## src/rtl/kronos_scoreboard.sv

```systemverilog
// kronos_scoreboard: register scoreboard sitting between ID and EX.
// Tracks outstanding writes per architectural register (x1..x31), decides
// whether the decoded instruction may issue, selects forwarded operands and
// limits the number of issued-but-unretired instructions to two.
//
// Handshake: ID presents an instruction with dec_vld; the block raises ex_vld
// when it may issue and the instruction transfers to EX on ex_vld & ex_rdy.
// dec_rdy reports that ID's instruction left this cycle, either by issuing
// or by being discarded with flush. ex_vld never depends on ex_rdy.

module kronos_scoreboard (
   input  logic        clk,
   input  logic        rst,
   input  logic        dec_vld,
   output logic        dec_rdy,
   input  logic [4:0]  dec_rs1,
   input  logic [4:0]  dec_rs2,
   input  logic        dec_op1_regrd,
   input  logic        dec_op2_regrd,
   input  logic [4:0]  dec_rd,
   input  logic        dec_rd_write,
   output logic        ex_vld,
   input  logic        ex_rdy,
   input  logic        fwd_vld,
   input  logic [4:0]  fwd_rd,
   input  logic        wb_vld,
   input  logic [4:0]  wb_rd,
   input  logic        flush,
   output logic        op1_fwd,
   output logic        op2_fwd,
   output logic [1:0]  inflight,
   output logic [15:0] stall_cnt
);

   // Outstanding-write count per register; entry 0 is held at zero.
   logic [1:0] pend [32];

   logic [1:0] pend_rs1;
   logic [1:0] pend_rs2;
   logic       haz1;
   logic       haz2;
   logic       fwd_clr1;
   logic       fwd_clr2;
   logic       wb_clr1;
   logic       wb_clr2;
   logic       blk1;
   logic       blk2;
   logic       limit;
   logic       stall;
   logic       issue;

   // Next value of one pending counter. A same-cycle increment and decrement
   // cancel; otherwise the count saturates at 3 and never wraps below 0.
   function automatic logic [1:0] pend_next(input logic [1:0] cur,
                                            input logic       inc,
                                            input logic       dec);
      logic [1:0] nxt;
      nxt = cur;
      if (inc && !dec && cur != 2'd3)
         nxt = cur + 2'd1;
      else if (dec && !inc && cur != 2'd0)
         nxt = cur - 2'd1;
      return nxt;
   endfunction

   assign pend_rs1 = pend[dec_rs1];
   assign pend_rs2 = pend[dec_rs2];

   // A source is hazarded while any write to it is outstanding. With exactly
   // one write outstanding, it can be taken from EX (forward) or from the
   // retiring write-back this cycle. Two outstanding writes always stall,
   // since the forwarded value might belong to the older of the two.
   assign haz1     = dec_op1_regrd & (dec_rs1 != 5'd0) & (pend_rs1 != 2'd0);
   assign haz2     = dec_op2_regrd & (dec_rs2 != 5'd0) & (pend_rs2 != 2'd0);
   assign fwd_clr1 = fwd_vld & (fwd_rd == dec_rs1) & (pend_rs1 == 2'd1);
   assign fwd_clr2 = fwd_vld & (fwd_rd == dec_rs2) & (pend_rs2 == 2'd1);
   assign wb_clr1  = wb_vld & (wb_rd == dec_rs1) & (pend_rs1 == 2'd1);
   assign wb_clr2  = wb_vld & (wb_rd == dec_rs2) & (pend_rs2 == 2'd1);
   assign blk1     = haz1 & ~fwd_clr1 & ~wb_clr1;
   assign blk2     = haz2 & ~fwd_clr2 & ~wb_clr2;

   // At two in flight, a retirement in the same cycle frees a slot.
   assign limit = (inflight >= 2'd2) & ~wb_vld;
   assign stall = dec_vld & (blk1 | blk2 | limit);

   assign ex_vld  = ~rst & dec_vld & ~stall & ~flush;
   assign dec_rdy = ~rst & ((ex_vld & ex_rdy) | (dec_vld & flush));
   assign op1_fwd = ~rst & haz1 & fwd_clr1;
   assign op2_fwd = ~rst & haz2 & fwd_clr2;
   assign issue   = ex_vld & ex_rdy;

   // Pending counters: issue of a writer increments, write-back decrements.
   always_ff @(posedge clk) begin
      for (int i = 0; i < 32; i++) begin
         if (rst || i == 0)
            pend[i] <= 2'd0;
         else
            pend[i] <= pend_next(pend[i],
                                 issue & dec_rd_write & (dec_rd == 5'(i)),
                                 wb_vld & (wb_rd == 5'(i)));
      end
   end

   // In-flight count: issues minus retirements, never wrapping.
   always_ff @(posedge clk) begin
      if (rst)
         inflight <= 2'd0;
      else begin
         case ({issue, wb_vld})
            2'b10:   if (inflight != 2'd3) inflight <= inflight + 2'd1;
            2'b01:   if (inflight != 2'd0) inflight <= inflight - 2'd1;
            default: inflight <= inflight;
         endcase
      end
   end

   // Stall counter: counts cycles where a live instruction is held back.
   always_ff @(posedge clk) begin
      if (rst)
         stall_cnt <= 16'd0;
      else if (dec_vld && stall && !flush && stall_cnt != 16'hFFFF)
         stall_cnt <= stall_cnt + 16'd1;
   end

endmodule
```

## config.mk

```make
export PLATFORM = ihp-sg13g2
export DESIGN_NAME = kronos_scoreboard
export DESIGN_NICKNAME = d
export VERILOG_FILES = /design/src/rtl/kronos_scoreboard.sv
export SDC_FILE = /design/constraint.sdc
export NUM_CORES = 1
export LEC_CHECK = 0
export ABC_AREA = 1
export BUFFER_PORTS_ARGS = -buffer_cell sg13g2_buf_2
export CAP_MARGIN = 10
export CORE_AREA = 30 30 253 256
export DETAILED_ROUTE_END_ITERATION = 8
export DIE_AREA = 0 0 283 286
export PLACE_DENSITY_LB_ADDON = 0.05
export REMOVE_ABC_BUFFERS = 1
export SYNTH_ARGS = -nofsm -noshare
export SYNTH_HDL_FRONTEND = slang
export SYNTH_SLANG_ARGS = --single-unit
```

## constraint.sdc

```tcl
create_clock -name clk -period 2.2 [get_ports clk]
set_input_delay 0.33 -clock clk [delete_from_list [all_inputs] [get_ports clk]]
set_output_delay 0.33 -clock clk [all_outputs]
set_load 0.005 [all_outputs]
```

==> qor.txt, run 1 <==
Rel. slew slack -> 84.9%
Max Fanout on Critical Path -> 7
CTS Hold Bufs -> 0
Multi-input logic area -> 0.00694 sq mm
Die area -> 0.0809 sq mm
Synth-to-Final Area Change -> 23.1%
Worst skew pair latency -> 0.32 ns
CTS tree -> built
Max Fclk -> 474 MHz
Setup TNS -> 0 ns
Worst Reg-to-Reg Cells -> 19
Synth top cells by count -> nand2_1 (264), nor2_1 (165), inv_1 (136)
WHS Path Cells -> 2
R2r startpoint -> pend[2][1]
Gpl congestion -> 0.483
CTS Sinks -> 80
Clk_skew -> 0.0270 ns
Metal2 Wirelength -> 20.8 mm
Fin crit period -> 2.11 ns
# diodes -> 0
GR Overflow Total -> 0
Most common cell in the netlist -> nand2_1
Placed cell area -> 0.0142 sq mm
Die span in x -> 283 um
Die Y -> 286 um
RSZ-0062 raised after global routing -> true
Site Rows -> 59
Vias in the first global route -> 7751
Share of cells above drive strength 1 -> 13.6%
Crit share post-route -> 96.0%
Clk slew on worst S/H paths -> 0.03 ns
Leading area contributor after synthesis -> dfrbpq_1
GRT Util Overall -> 6.37%
Failing checks -> max-fanout violations
Status -> complete, but fails checks
Max Slew Vio Count -> 0
Static Leak -> 2180 nW
CTS Buf Count -> 17
Routed via count -> 7486
Hold slack -> 0.236 ns
PortBufs -> 56
HP Class -> input pin to flip-flop
Post-synthesis register bit count -> 80
Tap cell count -> 0
Fin. Hold Viols -> 0
Routed wire length on Metal3 -> 17.2 mm
Layout net count -> 1394
R2R Setup Slk -> 0.18 ns
Initial Util -> 24.7%
Post-DP HPWL -> 32.6 mm
Pins over their fanout limit -> 1
Root buf cell -> buf_8
Crit. End Element -> primary output
Final core occ -> 30.5%
PD cells -> 265 mW/mm^2
Ys Warns -> 1
Routed WL -> 38.8 mm
Synth Flop Type -> dfrbpq_1
RR Endpoint -> pend[23][0]
Max_cap viols -> 0
Area occupied by registers -> 0.00394 sq mm
# H-tree levels -> 4
Tightest Pin Transition -> 0.378 ns
Vias per cell -> 5.52
Remaining antenna violation count -> 0
Min-Delay Endpoint -> inflight[0]
DRT iter0 DRCs -> 356
Average size of a mapped cell -> 11.2 sq um
Fillers -> 3571
Largest net degree at the start of global routing -> 17
Area share of the largest cell type after synthesis -> 31.9%
Worst vdd ir -> 6.54 mV
Drc violations -> 0
CP startpoint kind -> input pin
WP data arrival -> 1.78 ns
Sequential-to-total area share from yosys stat -> 31.9%
Synth unique cells -> 32
Design Area, Final -> 0.0151 sq mm
First-pass GRT wire length -> 56.6 mm
Critical path class -> input pin to primary output
WP data required -> 1.87 ns
Syn Inst Count -> 1094
Setup-failing EPs final -> 0
Drt first pass iters -> 4
Routed WL per cell -> 28.6 um
Initial antenna violation count -> 0
Post-Syn Area -> 0.0123 sq mm
Core area -> 0.0497 sq mm
Hold path startpoint -> rst
Total I/O pin count -> 57
Largest cells by area after synthesis -> dfrbpq_1 (32%), nand2_1 (16%), nor2_1 (9.7%), a21oi_1 (7.6%), inv_1 (6.0%)
DR WL Metal4 -> 788 um
CTS max path bufs -> 2
cell type report:
type,count,area share [%]
multi-input cells,818,45.9
clock buffers,17,4.95
flip-flops and latches,80,26.0
repair buffers,216,13.7
inverters,146,5.63
tie cells,80,3.84
through the flow:
step / worst slack (ns) / cells / total power [mW]
final: 0.0881 / 1357 / 4.01
after CTS: 0.00214 / 1349 / 4.05
after floorplan: 0.0935 / 1124 / 2.14
after detailed placement: -0.160 / 1332 / 2.37
after global routing: -0.0428 / 1357 / 4.17
after global placement: -0.189 / 1332 / 2.37
worst max-delay path by stage:
stage / startpoint / to / slack (ns) / cells past startpoint
final: dec_rs2[0] / dec_rdy / 0.09 / 19
after global routing: pend[28][1] / pend[11][0] / -0.04 / 21
after CTS: pend[26][1] / dec_rdy / 0.002 / 14
after detailed placement: dec_rs1[0] / pend[21][0] / -0.16 / 19
after global placement: dec_rs1[0] / pend[2][0] / -0.19 / 17
after floorplan: dec_rs2[0] / pend[20][0] / 0.09 / 15
state kept, by name, indices dropped and copies added, names as in the netlist:
name and cells:
stall_cnt 16, inflight 2, pend 62
per-layer routing:
layer	global-route usage (%)	share of wire, %
Metal2	15.6	54
Metal3	10.3	44
Metal4	0.0851	2.0
Metal5	0	0
layout by cell type (no fill, tap or decap), types with 2 or more instances in the layout:
| cell type | n |
|---|---|
| buf_4 | 10 |
| tiehi | 80 |
| and4_1 | 2 |
| nand2_2 | 11 |
| buf_1 | 116 |
| a21oi_1 | 97 |
| inv_2 | 16 |
| dfrbpq_2 | 11 |
| nor2_1 | 163 |
| a21oi_2 | 8 |
| nor3_2 | 2 |
| nand2b_1 | 6 |
| nor2b_2 | 6 |
| buf_2 | 72 |
| dfrbpq_1 | 69 |
| xor2_1 | 3 |
| a22oi_1 | 6 |
| nand4_1 | 16 |
| nand3_1 | 72 |
| a221oi_1 | 8 |
| xnor2_1 | 5 |
| and3_1 | 3 |
| nor2b_1 | 21 |
| o21ai_1 | 68 |
| nor2_2 | 9 |
| a21o_1 | 5 |
| nor3_1 | 40 |
| and2_1 | 7 |
| inv_4 | 5 |
| buf_16 | 16 |
| nand2_1 | 259 |
| inv_1 | 125 |
| buf_8 | 19 |
logic make-up after synthesis:
logic type	synth area share [%]
buf+inv	12.1
other cells	0.0591
flops	31.9
simple gates	40.2
xor+xnor	0.945
compound gates	14.9
worst max-delay path, cell delays in order:
cell and delay, ns:
buf_2 0.09, inv_4 0.04, nor2_2 0.04, buf_8 0.09
buf_2 0.09, buf_1 0.07, a21oi_1 0.06, nand2_1 0.08
nand2_1 0.05, nor2_1 0.04, nor2_1 0.06, nand2_1 0.06
nand2_2 0.06, nand3_1 0.10, a21oi_2 0.08, nand4_1 0.14
buf_2 0.12, a21oi_1 0.07, buf_2 0.10
power by group:
group	internal, mW	switching, mW
Clock	1.09	0.553
Sequential	1.97	0.00130
Combinational	0.141	0.249
Total	3.20	0.803
repair_timing:
| item | 4_1_cts | 5_1_grt |
|---|---|---|
| endpoints found under the setup margin | 0 | 37 |
| setup buffers | 0 | 8 |
| gates resized for setup | 0 | 41 |
Note: power is estimated with default switching activity, not from simulation.
==> run 2, diff against run 1 <==
Settings changed: CORE_AREA 30 30 253 256 to 30 30 263 266, DIE_AREA 0 0 283 286 to 0 0 293 296.
==> qor.txt, run 2 (synthesized netlist as in run 1, its figures left out) <==
Top reg by flops -> pend
Status -> complete, but fails checks
Worst vdd ir -> 17.5 mV
CTS Buf Count -> 17
RSZ-0062 raised after global routing -> false
Failing checks -> max-fanout violations
CP cell instances -> buf_4 -> buf_2 -> buf_8 -> buf_1 -> nor2_1 -> nor3_2 -> nor2_1 -> nor2_1 -> nor2_1 -> nand2_1 -> nand2_2 -> nand3_1 -> a21oi_2 -> nand4_1 -> buf_2 -> a21oi_1 -> buf_2
WP data required -> 1.87 ns
Routed WL -> 40.6 mm
Total I/O pin count -> 57
CTS Sinks -> 80
DRT iter0 DRCs -> 296
Die area -> 0.0867 sq mm
Routed via count -> 7507
Pins over their fanout limit -> 1
First-pass GRT wire length -> 57.8 mm
Core area -> 0.0544 sq mm
Worst skew pair latency -> 0.31 ns
GR Overflow Total -> 0
Gpl congestion -> 0.501
Crit-path most repeated cell -> nor2_1
Synth-to-Final Area Change -> 24.5%
HP Class -> input pin to flip-flop
Setup-failing EPs final -> 0
CTS max path bufs -> 2
CP startpoint kind -> input pin
Largest net degree at the start of global routing -> 17
Fillers -> 3974
Clk slew on worst S/H paths -> 0.03 ns
Biggest regs -> pend (62), stall_cnt (16), inflight (2)
CP peak stage delay -> 0.13 ns
Tap cell count -> 0
Fin. Hold Viols -> 0
Max Fanout on Critical Path -> 8
Vias in the first global route -> 7581
Clk_skew -> 0.0182 ns
Max Slew Vio Count -> 0
Drt first pass iters -> 4
Placed cell area -> 0.0140 sq mm
Remaining antenna violation count -> 0
Initial antenna violation count -> 0
Vias per cell -> 5.53
Static Leak -> 2460 nW
Design Area, Final -> 0.0153 sq mm
Site Rows -> 62
DP Cell Count -> 1322
# H-tree levels -> 4
Crit. End Element -> primary output
Routed WL per cell -> 29.9 um
Most common cell after layout, fill and taps aside -> nand2_1
Root buf cell -> buf_8
Commonest cells after routing, fill and taps aside -> nand2_1 (258), nor2_1 (163), inv_1 (117)
Crit share post-route -> 92.9%
# diodes -> 0
Max_cap viols -> 0
Drc violations -> 0
Share of cells above drive strength 1 -> 15.4%
Initial Util -> 22.6%
CTS tree -> built
Post-DP HPWL -> 34.0 mm
Slowest library cell on the worst path -> buf_2
Die Y -> 296 um
Max reg flops -> 62
Hold slack -> 0.204 ns
PD cells -> 263 mW/mm^2
Rel. slew slack -> 79.2%
Critical path class -> input pin to primary output
GRT Util Overall -> 6.11%
Post-Layout Cell Count -> 1358
Layout net count -> 1395
PortBufs -> 56
WP data arrival -> 1.71 ns
Max Fclk -> 489 MHz
Final core occ -> 28.1%
Die span in x -> 293 um
Tightest Pin Transition -> 0.521 ns
CTS Hold Bufs -> 0
Fin crit period -> 2.04 ns
## run 2: cell types whose count changed in the layout (fill, tap and decap cells not counted), moves of 3 or more
cell / change
a21oi_2: +3
dfrbpq_1: -5
buf_4: +3
inv_1: -8
inv_2: +4
nor3_2: +3
inv_4: +3
nor3_1: -3
dfrbpq_2: +5
a21oi_1: -3
buf_1: -4
## run 2: final timing paths
check	startpoint	end	slack (ns)	cells past startpoint
setup reg to reg	pend[9][0]	pend[28][1]	0.19	18
hold reg to reg	pend[3][1]	pend[3][1]	0.31	2
hold / removal	rst	pend[2][1]	0.20	2
setup / recovery	dec_rs2[0]	dec_rdy	0.16	17
## run 2: timing repair
item / 4_1_cts / 5_1_grt
pin swaps: 6 / 31
resized for setup: 7 / 80
setup buffers: 3 / 17
endpoints found under the setup margin: 1 / 34
## run 2: layer usage
metal | up-vias | part of all wire, % | wire, um | global-route usage [%]
Metal2 | 3366 | 52 | 21000 | 14.3
Metal1 | 4023 | - | - | -
Metal4 | 0 | 2.2 | 873 | 0
Metal5 | - | 0 | 0 | 0
Metal3 | 118 | 46 | 18700 | 10.5
## run 2: layout make-up
cell class                      instances  area, sq um  share of cell area, %
Multi-Input combinational cell        818         6980                   45.6
Inverter                              146          887                   5.80
Clock buffer                           17          749                   4.90
Timing Repair Buffer                  217         2150                   14.0
Tie cell                               80          581                   3.80
Sequential cell                        80         3950                   25.8
## run 2: power by group
part           switching [mW]  total [mW]  internal (mW)
sequential            0.00127        1.97           1.97
combinational           0.255       0.401          0.146
clock                   0.555        1.65           1.09
total                   0.811        4.02           3.21
## run 2: worst max-delay path, delay by kind of cell
| kind | cells | cell delay [ns] |
|---|---|---|
| simple gates | 9 | 0.64 |
| buf+inv | 6 | 0.55 |
| compound gates | 2 | 0.19 |
## run 2: stage by stage
step	TNS (ns)	setup slack (ns)	power [mW]
6_report	0	0.156	4.02
5_1_grt	0	0.00152	4.20
4_1_cts	0	0.0570	4.07
3_5_place_dp	-6.56	-0.207	2.37
3_3_place_gp	-7.78	-0.212	2.37
2_1_floorplan	0	0.0935	2.14
==> run 3, diff against run 2 <==
Settings changed: CORE_AREA 30 30 263 266 to 30 30 195 198, CTS_CLUSTER_SIZE from default to 7, DIE_AREA 0 0 293 296 to 0 0 225 228.
==> qor.txt, run 3 (synthesized netlist as in run 1, its figures left out) <==
Site Rows -> 44
Post-Layout Cell Count -> 1307
Sequential power share -> 50.7%
Fin crit period -> 2.12 ns
R2r startpoint -> pend[9][0]
# diodes -> 0
Max Fclk -> 472 MHz
Max reg flops -> 62
Initial Util -> 44.9%
Setup-failing EPs final -> 0
Worst skew pair latency -> 0.32 ns
Drc violations -> 0
Final core occ -> 53.3%
Most common cell after layout, fill and taps aside -> nand2_1
Cell internal pwr -> 3.18 mW
Clk slew on worst S/H paths -> 0.03 ns
Pins over their fanout limit -> 1
Routed WL -> 32.6 mm
First-pass GRT wire length -> 48.5 mm
Drt first pass iters -> 6
CTS max path bufs -> 2
Tot Pwr -> 3.90 mW
GR Overflow Total -> 0
Vias per cell -> 5.73
Clk network pwr share -> 40.4%
R2R Setup Slk -> 0.17 ns
Synth-to-Final Area Change -> 18.8%
Switch Pwr -> 0.713 mW
Rel. slew slack -> 82.2%
Worst Reg-to-Reg Cells -> 16
Max Fanout on Critical Path -> 7
Hold path startpoint -> pend[3][1]
Failing checks -> max-fanout violations
Commonest cells after routing, fill and taps aside -> nand2_1 (260), nor2_1 (164), inv_1 (126)
Routed WL per cell -> 25.0 um
PortBufs -> 56
Top reg by flops -> pend
Max_cap viols -> 0
Max Slew Vio Count -> 0
# H-tree levels -> 4
CTS tree -> built
Critical path class -> input pin to primary output
WP data required -> 1.87 ns
Post-DP HPWL -> 27.2 mm
Die span in x -> 225 um
Min-Delay Endpoint -> pend[3][1]
RR Endpoint -> pend[13][0]
Fin. Hold Viols -> 0
Share of cells above drive strength 1 -> 12.7%
Total I/O pin count -> 57
PD cells -> 267 mW/mm^2
DRT iter0 DRCs -> 458
Design Area, Final -> 0.0146 sq mm
Routed via count -> 7490
WP data arrival -> 1.79 ns
Worst vdd ir -> 14.9 mV
Largest net degree at the start of global routing -> 17
Initial antenna violation count -> 0
Die area -> 0.0513 sq mm
Sw Ratio -> 18.3%
Static Leak -> 839 nW
Die Y -> 228 um
Combinational power share -> 8.9%
Core area -> 0.0274 sq mm
Root buf cell -> buf_8
Biggest regs -> pend (62), stall_cnt (16), inflight (2)
Crit. End Element -> primary output
GRT Util Overall -> 8.40%
Placed cell area -> 0.0137 sq mm
Layout net count -> 1344
Status -> complete, but fails checks
CP startpoint kind -> input pin
Crit share post-route -> 96.3%
Vias in the first global route -> 7227
Tightest Pin Transition -> 0.447 ns
CTS Buf Count -> 17
Tap cell count -> 0
HP Class -> flip-flop to flip-flop
CTS Sinks -> 80
WHS Path Cells -> 2
Remaining antenna violation count -> 0
Clk_skew -> 0.0247 ns
Gpl congestion -> 0.496
DP Cell Count -> 1280
## run 3: layout make-up
cell class                      count  area, sq um
Fill cell                        1749        12800
Multi-Input combinational cell    818         6900
Sequential cell                    80         3930
Timing Repair Buffer              166         1580
Inverter                          146          853
Clock buffer                       17          749
Tie cell                           80          581
## run 3: power groups by stage
stage | combinational (mW) | clock, mW | sequential [mW]
floorplan | 0.152 | 0 | 1.99
global placement | 0.333 | 0 | 1.99
detailed placement | 0.332 | 0 | 1.99
CTS | 0.334 | 1.61 | 1.97
global route | 0.379 | 1.68 | 1.97
finish | 0.346 | 1.58 | 1.97
## run 3: metal layers
layer / wire [um] / track usage [%] / up-vias
Metal3: 14500 / 13.6 / 210
Metal1: - / - / 3905
Metal5: 20 / 0 / -
Metal4: 1960 / 0.588 / 7
Metal2: 16100 / 20.1 / 3368
## run 3: metrics by stage
step | setup TNS, ns | setup slack (ns) | hold WS (ns)
2_1_floorplan | 0 | 0.0935 | 0.275
3_3_place_gp | -1.55 | -0.118 | 0.299
3_5_place_dp | -2.29 | -0.148 | 0.300
4_1_cts | 0 | 0.0298 | 0.303
5_1_grt | -0.0215 | -0.0215 | 0.257
6_report | 0 | 0.0812 | 0.304
## run 3: worst max path at each step
stage	startpoint	to	slack [ns]
2_1_floorplan	dec_rs2[0]	pend[20][0]	0.09
3_5_place_dp	dec_rs2[2]	pend[24][0]	-0.15
4_1_cts	dec_rs2[2]	dec_rdy	0.03
5_1_grt	pend[19][0]	dec_rdy	-0.02
3_3_place_gp	dec_rs2[2]	pend[24][0]	-0.12
6_report	dec_rs2[0]	dec_rdy	0.08
## run 3: timing repair
item / CTS / global route
resized for setup: 0 / 29
setup endpoints to repair: 0 / 16
setup buffers: 0 / 10
hold buffers: 0 / 0
## run 3: critical path, stage by stage
cell and delay, ns:
buf_4 0.10, inv_4 0.04, nor2_2 0.17, buf_2 0.13, nand2_1 0.04, nand3_1 0.07, nand2_1 0.07, nand2_1 0.04
nor2_1 0.04, nor2_2 0.07, nand3_1 0.10, a21oi_2 0.09, nand4_1 0.20, buf_2 0.15, a21oi_2 0.06, buf_2 0.09
